**src/rtl/fetch_stage.sv**
```systemverilog
// ============================================================================
//  Module   : fetch_stage
//  Brief    : Single-outstanding instruction fetch with redirect handling,
//             valid/ready hand-off to decode and immediate-format select.
//  Revision : 1.0 - initial release
// ============================================================================
`default_nettype none

module fetch_stage #(
   parameter logic [31:0] RESET_PC = 32'h0000_0000
) (
   input  logic        clk,
   input  logic        rst,
   output logic        imem_req,
   output logic [31:0] imem_addr,
   input  logic [31:0] imem_rdata,
   input  logic        imem_valid,
   input  logic        redirect,
   input  logic [31:0] redirect_pc,
   output logic        out_valid,
   input  logic        out_ready,
   output logic [31:0] out_pc,
   output logic [31:0] out_instr,
   output logic [2:0]  out_imm_control
);

   typedef enum logic [1:0] {
      S_FETCH = 2'd0,
      S_WAIT  = 2'd1,
      S_HOLD  = 2'd2,
      S_DRAIN = 2'd3
   } state_t;

   state_t      state_q, state_d;
   logic [31:0] pc_q, pc_d;
   logic        valid_q, valid_d;
   logic [31:0] outpc_q, outpc_d;
   logic [31:0] instr_q, instr_d;
   logic [2:0]  imm_q, imm_d;

   logic [31:0] w_redirect_pc;
   logic [31:0] w_pc_inc;

   function automatic logic [2:0] imm_sel(input logic [6:0] opc);
      case (opc)
         7'b0010011, 7'b0000011, 7'b1100111: imm_sel = 3'b001;
         7'b0100011:                         imm_sel = 3'b010;
         7'b1100011:                         imm_sel = 3'b011;
         7'b0110111, 7'b0010111:             imm_sel = 3'b100;
         7'b1101111:                         imm_sel = 3'b101;
         default:                            imm_sel = 3'b000;
      endcase
   endfunction

   assign w_redirect_pc = {redirect_pc[31:2], 2'b00};
   assign w_pc_inc      = pc_q + 32'd4;

   always_comb begin
      state_d = state_q;
      pc_d    = pc_q;
      valid_d = valid_q;
      outpc_d = outpc_q;
      instr_d = instr_q;
      imm_d   = imm_q;
      case (state_q)
         S_FETCH: begin
            if (redirect) begin
               pc_d = w_redirect_pc;
            end else begin
               state_d = S_WAIT;
            end
         end
         S_WAIT: begin
            // A redirect always discards the response, whether it is here now or still in flight.
            if (redirect) begin
               pc_d    = w_redirect_pc;
               state_d = imem_valid ? S_FETCH : S_DRAIN;
            end else if (imem_valid) begin
               instr_d = imem_rdata;
               outpc_d = pc_q;
               imm_d   = imm_sel(imem_rdata[6:0]);
               valid_d = 1'b1;
               pc_d    = w_pc_inc;
               state_d = S_HOLD;
            end
         end
         S_HOLD: begin
            if (redirect) begin
               pc_d    = w_redirect_pc;
               valid_d = 1'b0;
               state_d = S_FETCH;
            end else if (out_ready) begin
               valid_d = 1'b0;
               state_d = S_FETCH;
            end
         end
         S_DRAIN: begin
            if (redirect) begin
               pc_d = w_redirect_pc;
            end
            if (imem_valid) begin
               state_d = S_FETCH;
            end
         end
         default: begin
            state_d = S_FETCH;
         end
      endcase
   end

   always_ff @(posedge clk) begin
      if (rst) begin
         state_q <= S_FETCH;
         pc_q    <= RESET_PC;
         valid_q <= 1'b0;
         outpc_q <= 32'd0;
         instr_q <= 32'd0;
         imm_q   <= 3'b000;
      end else begin
         state_q <= state_d;
         pc_q    <= pc_d;
         valid_q <= valid_d;
         outpc_q <= outpc_d;
         instr_q <= instr_d;
         imm_q   <= imm_d;
      end
   end

   // Redirect suppresses the issue so the request always carries the final PC.
   assign imem_req        = !rst && (state_q == S_FETCH) && !redirect;
   assign imem_addr       = pc_q;
   assign out_valid       = valid_q;
   assign out_pc          = outpc_q;
   assign out_instr       = instr_q;
   assign out_imm_control = imm_q;

endmodule

`default_nettype wire
```
**config.mk**
```make
export PLATFORM = ihp-sg13g2
export DESIGN_NAME = fetch_stage
export DESIGN_NICKNAME = d
export VERILOG_FILES = /design/src/rtl/fetch_stage.sv
export SDC_FILE = /design/constraint.sdc
export NUM_CORES = 1
export LEC_CHECK = 0
export ABC_AREA = 1
export BUFFER_PORTS_ARGS = -buffer_cell sg13g2_buf_2
export CAP_MARGIN = 0
export CORE_ASPECT_RATIO = 1.2
export CORE_MARGIN = 17
export CORE_UTILIZATION = 47
export DETAILED_ROUTE_END_ITERATION = 10
export MAX_ROUTING_LAYER = Metal4
export PLACE_DENSITY = 0.78
export REMOVE_ABC_BUFFERS = 1
export SKIP_CTS_REPAIR_TIMING = 1
export SLEW_MARGIN = 10
export SYNTH_ARGS = -nofsm -noshare
export SYNTH_HDL_FRONTEND = slang
export SYNTH_SLANG_ARGS = --single-unit
```
**constraint.sdc**
```tcl
create_clock -name clk -period 2.2 [get_ports clk]
set_clock_uncertainty 0.1 [all_clocks]
set_input_delay 0.11 -clock clk [delete_from_list [all_inputs] [get_ports clk]]
set_output_delay 0.11 -clock clk [all_outputs]
set_load 0.05 [all_outputs]
```
## Word-level counts from Yosys, hierarchy flattened

Index checks and enable logic that the tools add are counted.

- $lt $le $gt $ge: 0
- Shift-type cells: 0
- Multiply operators: 0
- Muxes and demuxes: 18
- Add/subtract/negate cells: 1
- Bitwise logic cells: 1
- Reductions and logical operators: 13
- Divide/modulo/power cells: 0
- Equality and inequality tests: 18

Operators by type and width:

| kind | number |
|---|---|
| two-way mux 32 bit | 3 |
| case mux 32 bit (2 select lines) | 1 |
| adder 32 x 3 -> 32 bit (second input constant) | 1 |
| == test 7 bit (second input constant) | 3 |
| case mux 3 bit (5 select lines) | 1 |
| == test 7 x 5 -> 1 bit (second input constant) | 2 |
| == test 7 x 6 -> 1 bit (second input constant) | 2 |
| two-way mux 2 bit | 7 |
| inequality test 2 bit (second input constant) | 4 |
| case mux 2 bit (4 select lines) | 1 |
| AND reduction 4 bit | 2 |
| == test 7 x 2 -> 1 bit (second input constant) | 1 |
| inequality test 3 bit (second input constant) | 2 |
| OR reduction 3 bit | 2 |
| == test 2 bit (second input constant) | 2 |
| two-way mux 1 bit | 4 |
| AND reduction 3 bit | 1 |
| == test 2 x 1 -> 1 bit (second input constant) | 1 |
| logical AND 1 bit | 2 |
| logical NOT 1 bit | 2 |
| logical NOT 2 bit | 1 |
| inequality test 2 x 1 -> 1 bit (second input constant) | 1 |
| case mux 1 bit (2 select lines) | 1 |
| AND reduction 2 bit | 1 |
| other kinds (3) | 3 |

- Bits of input ports: 69
- Memories kept: 0
- Bits in read-only memories: 0
- RAM bits: 0
- Output and inout bits: 101
- Word-level logic and storage cells: 57
- Bits in latches: 0
- Register bits: 102

## Depth between registers and ports, before layout

- Word-level depth: 4
- Gate-level depth with buffers: 15
- Depth with buffers taken out: 15

## Worst setup path after synthesis

No wires, ideal clock.

- Path kind: flip-flop to flip-flop
- Start: register pc_q[3], in the netlist imem_addr[3]
- End: register pc_q[28], in the netlist imem_addr[28]
- Clock period less this slack: 2.592 ns
- Path buffers: 0
- Data required time: 1.974 ns
- Setup time: 0.126 ns
- Arrival: 2.366 ns
- Stages on the path, launching flop included: 15
- Setup slack: -0.392 ns
- Cells stage by stage: dfrbpq_1 nand2_2 nor3_2 nand4_1 nor3_2 nand4_1 nor3_2 nand4_1 nor3_2 nand4_1 nor3_2 nand2b_2 xnor2_1 o21ai_1 a21oi_1

- Word-level cells in the longest chain between the ends: 4

Ends and longest elaborated chain:

| item | line | RTL |
|---|---|---|
| from (decl) | 35 | `logic [31:0] pc_q, pc_d;` |
| from (signal assigned) | 121 | `pc_q <= pc_d;` |
| adder 32 x 3 -> 32 bit | 56 | `assign w_pc_inc = pc_q + 32'd4;` |
| two-way mux 32 bit | 78 | `end else if (imem_valid) begin` |
| two-way mux 32 bit | 75 | `if (redirect) begin` |
| case mux 32 bit (2 select lines) | 65 | `case (state_q)` |

No other way between the ends. The select of a mux whose other input is x is not followed.
A chain may end at the register's enable or synchronous reset.

## Final worst setup path

- Start: register pc_q[2], in the netlist imem_addr[2]
- End: register pc_q[27], in the netlist imem_addr[27]

Same word-level chain as after synthesis.

==> impl_metrics.py <==
metrics = {
    "synthesis": {
        "netlist_top_cells_count": "sg13g2_o21ai_1, sg13g2_dfrbpq_1, sg13g2_a21oi_1, sg13g2_inv_1, sg13g2_buf_1",
        "post_synth_num_cell_types": 26,
        "synth.largest_area_cell": "sg13g2_dfrbpq_1",
        "synth_top_cell_area_share": 0.5562,
        "synthesis_warning_total": 1,
        "ys_seq_area_frac": 0.5562,
        "syn-mean-instance-area_um2": 15.66,
        "ys_dominant_reg_cell": "sg13g2_dfrbpq_1",
        "netlist_area_um2": 8631,
        "post_synth_main_area_contributors": "sg13g2_dfrbpq_1, sg13g2_o21ai_1, sg13g2_a21oi_1",
        "yosys_register_bits": 98,
        "syn-instance-count": 551,
        "yosys.cell_count.top_type": "sg13g2_o21ai_1",
    },
    "grt": {
        "grt_antenna_before_repair": 0,
        "globalRoute.totalOverflow": 0,
        "grt_pass1_vias": 4688,
        "grt_first_pass_wirelength_um": 31200,
        "grt_start_max_net_pins": 17,
        "globalRouteTotalUtil": 0.1300,
    },
    "placed_design": {
        "placer_congestion_estimate": 0.6404,
        "place.detailed.hpwl_um": 16410,
        "portBuffers": 163,
    },
    "route": {
        "drt-initial-drc-count": 412,
        "metal3_length_um": 8268,
        "drt-total-wl_um": 22060,
        "drc": 0,
        "post_drt_via_cell_ratio": 5.364,
        "dr.pass1.iters": 4,
        "metal2Wirelength_um": 12940,
        "post_drt_wl_per_cell_um": 23.51,
        "dr_wl_metal4_um": 849,
        "final_antenna_net_count": 0,
        "route.vias.total": 5031,
    },
    "critical_path": {
        "setup_slack_of_the_worst_register_to_register_path_ns": -0.25,
        "crit_path_end_kind": "flip-flop",
        "critPathLaunchType": "flip-flop",
        "worst-setup-path-type": "reg2reg",
        "worst_ep_arrival_time_ns": 2.52,
        "worstPathMaxFanout": 8,
        "required_ns": 2.27,
    },
    "power_and_ir_drop": {
        "total_leakage_power_nw": 405.8,
        "ir_drop_uv": 9846,
        "powerDensity_nw_per_um2": 408.3,
        "design_power_total_mw": 5.273,
    },
    "sta": {
        "hold_viol_final": 2,
        "setup_tns_ns": -1.421,
        "number_of_slew_limit_violations_in_the_final_report": 0,
        "worst_pin_slew_ns": 0.2882,
        "fanout_violations": 1,
        "hold_slack_ns": -0.002818,
        "fin_crit_sh": 1.114,
        "post-route-min-period_ns": 2.452,
        "rsz0062_at_grt": "yes",
        "final_worst_setup_slack_ns": -0.2519,
        "max_slew_margin": 0.8851,
        "setup-violations-final": 10,
        "achievable-frequency_mhz": 407.8,
    },
    "die": {
        "die_height_um": 182.4,
        "area_of_the_core_region_um2": 17720,
        "top_level_ports": 170,
        "row_count": 38,
        "tapcell.inserted": 0,
        "die_area_um2": 28770,
        "dieWidth_um": 157.7,
        "floorplan.initialDensity": 0.4871,
    },
    "clock_tree": {
        "clock_tree_from_tritoncts": "built",
        "clk-insertion-delay-late_ns": 0.30,
        "clock-root-buffer": "sg13g2_buf_8",
        "clock_tree.htree_level_count": 4,
        "cts_made_buffers": 17,
        "clockBufferDepth": 2,
        "cts_num_sinks": 98,
        "clock_slew_seen_by_the_registers_of_the_worst_setup_and_hold_paths_ns": 0.03,
    },
    "layout": {
        "syn2layout_area_growth_pct": 49.61,
        "final_util": 0.7288,
        "fillCellCount": 766,
        "layout.nets": 995,
        "post_route_cells_drive_above_1_share": 0.2143,
        "antenna-diode-count": 0,
    },
    "worst_hold_path": {
        "hold_crit_path_type": "in2reg",
    },
    "outcome": {
        "run_status": "finished with violations",
        "failing_checks": "hold timing, fanout limit, setup timing",
    },
    "run": {
        "max_cap_viol_count": 0,
    },
}
## final timing paths
check	depth (start not counted)	from	endpoint
max	18	imem_addr[2]$_SDFFE_PP0P_	imem_addr[27]$_SDFFE_PP0P_
max reg2reg	18	imem_addr[2]$_SDFFE_PP0P_	imem_addr[27]$_SDFFE_PP0P_
min	4	redirect_pc[11]	imem_addr[11]$_SDFFE_PP0P_
min reg2reg	2	out_instr[2]$_SDFFE_PP0P_	out_instr[2]$_SDFFE_PP0P_
## where the power goes
group / switching (mW) / internal [mW]
registers: 0.0888 / 2.64
logic: 0.601 / 0.291
clock network: 0.546 / 1.11
total: 1.24 / 4.04
## cells by family (layout without fill, tap and decap cells)
kind of cell           after synthesis  count (layout)  share of synthesized area
AO/OA/AOI/OAI                      236             236                     0.2565
buffers and inverters              124             411                    0.08829
flip-flops                          98              98                     0.5562
AND/OR/NAND/NOR                     84              84                    0.08556
XOR/XNOR                             7               7                    0.01177
other                                2             102                   0.001682
## state kept, by name (all words and copies together), names as in the netlist
signal,count
imem_addr,30
out_imm_control,3
out_instr,32
out_pc,30
out_valid,1
state_q,2
## final cells by class
type,count,area [um2],area share
tie,102,740.3,0.05733
multi-input combinational,327,3068,0.2376
clock buffer,17,749.3,0.05803
sequential,98,4805,0.3721
clock inverter,14,76.20,0.005901
inverter,82,450.0,0.03485
timing repair buffer,298,3025,0.2342
## critical path, stage by stage (launching register included)
cell and delay, ns:
sg13g2_dfrbpq_2 0.19, sg13g2_nand2_2 0.07, sg13g2_nor3_2 0.13, sg13g2_nand4_1 0.23
sg13g2_nor3_2 0.14, sg13g2_nand4_1 0.19, sg13g2_nor3_2 0.14, sg13g2_nand4_1 0.10
sg13g2_buf_2 0.11, sg13g2_nor3_2 0.11, sg13g2_nand4_1 0.16, sg13g2_nor3_2 0.15
sg13g2_buf_8 0.12, sg13g2_buf_1 0.08, sg13g2_nand2_2 0.05, sg13g2_nand2_2 0.04
sg13g2_nand3_1 0.08, sg13g2_o21ai_1 0.06, sg13g2_a21oi_1 0.09
## cells in the final DEF (no fill, tap or decap), drive strengths merged
| cell | Yosys | routed |
|---|---|---|
| nand3 | 9 | 9 |
| nor2 | 19 | 19 |
| a21oi | 98 | 98 |
| dfrbpq | 98 | 98 |
| buf | 42 | 255 |
| nor2b | 1 | 1 |
| a21o | 5 | 5 |
| xnor2 | 7 | 7 |
| nor3 | 12 | 12 |
| tielo | 1 | 4 |
| a221oi | 9 | 9 |
| tiehi | 1 | 98 |
| nand2b | 6 | 6 |
| dlygate4sd3 | 0 | 60 |
| nor4 | 1 | 1 |
| nand2 | 28 | 28 |
| inv | 82 | 96 |
| nand4 | 6 | 6 |
| o21ai | 124 | 124 |
| and2 | 2 | 2 |
## metal layers
| layer | up-vias | part of all wire | track usage |
|---|---|---|---|
| Metal5 | - | 0 | - |
| Metal4 | 0 | 0.038 | 0.002906 |
| Metal3 | 133 | 0.37 | 0.1282 |
| Metal2 | 2305 | 0.59 | 0.2593 |
| Metal1 | 2593 | - | - |
## metrics by stage
stage / std cells / setup slack [ns] / hold WS [ns] / cell area, um2
floorplan: 609 / -2.222 / 0.06272 / 9043
global placement: 834 / -0.01221 / 0.1668 / 10990
detailed placement: 834 / -0.09866 / 0.1708 / 10990
CTS: 865 / -0.1524 / -0.1473 / 11820
global route: 938 / -0.4612 / 0.005453 / 12910
finish: 938 / -0.2519 / -0.002818 / 12910
(Power assumes the default switching activity.)
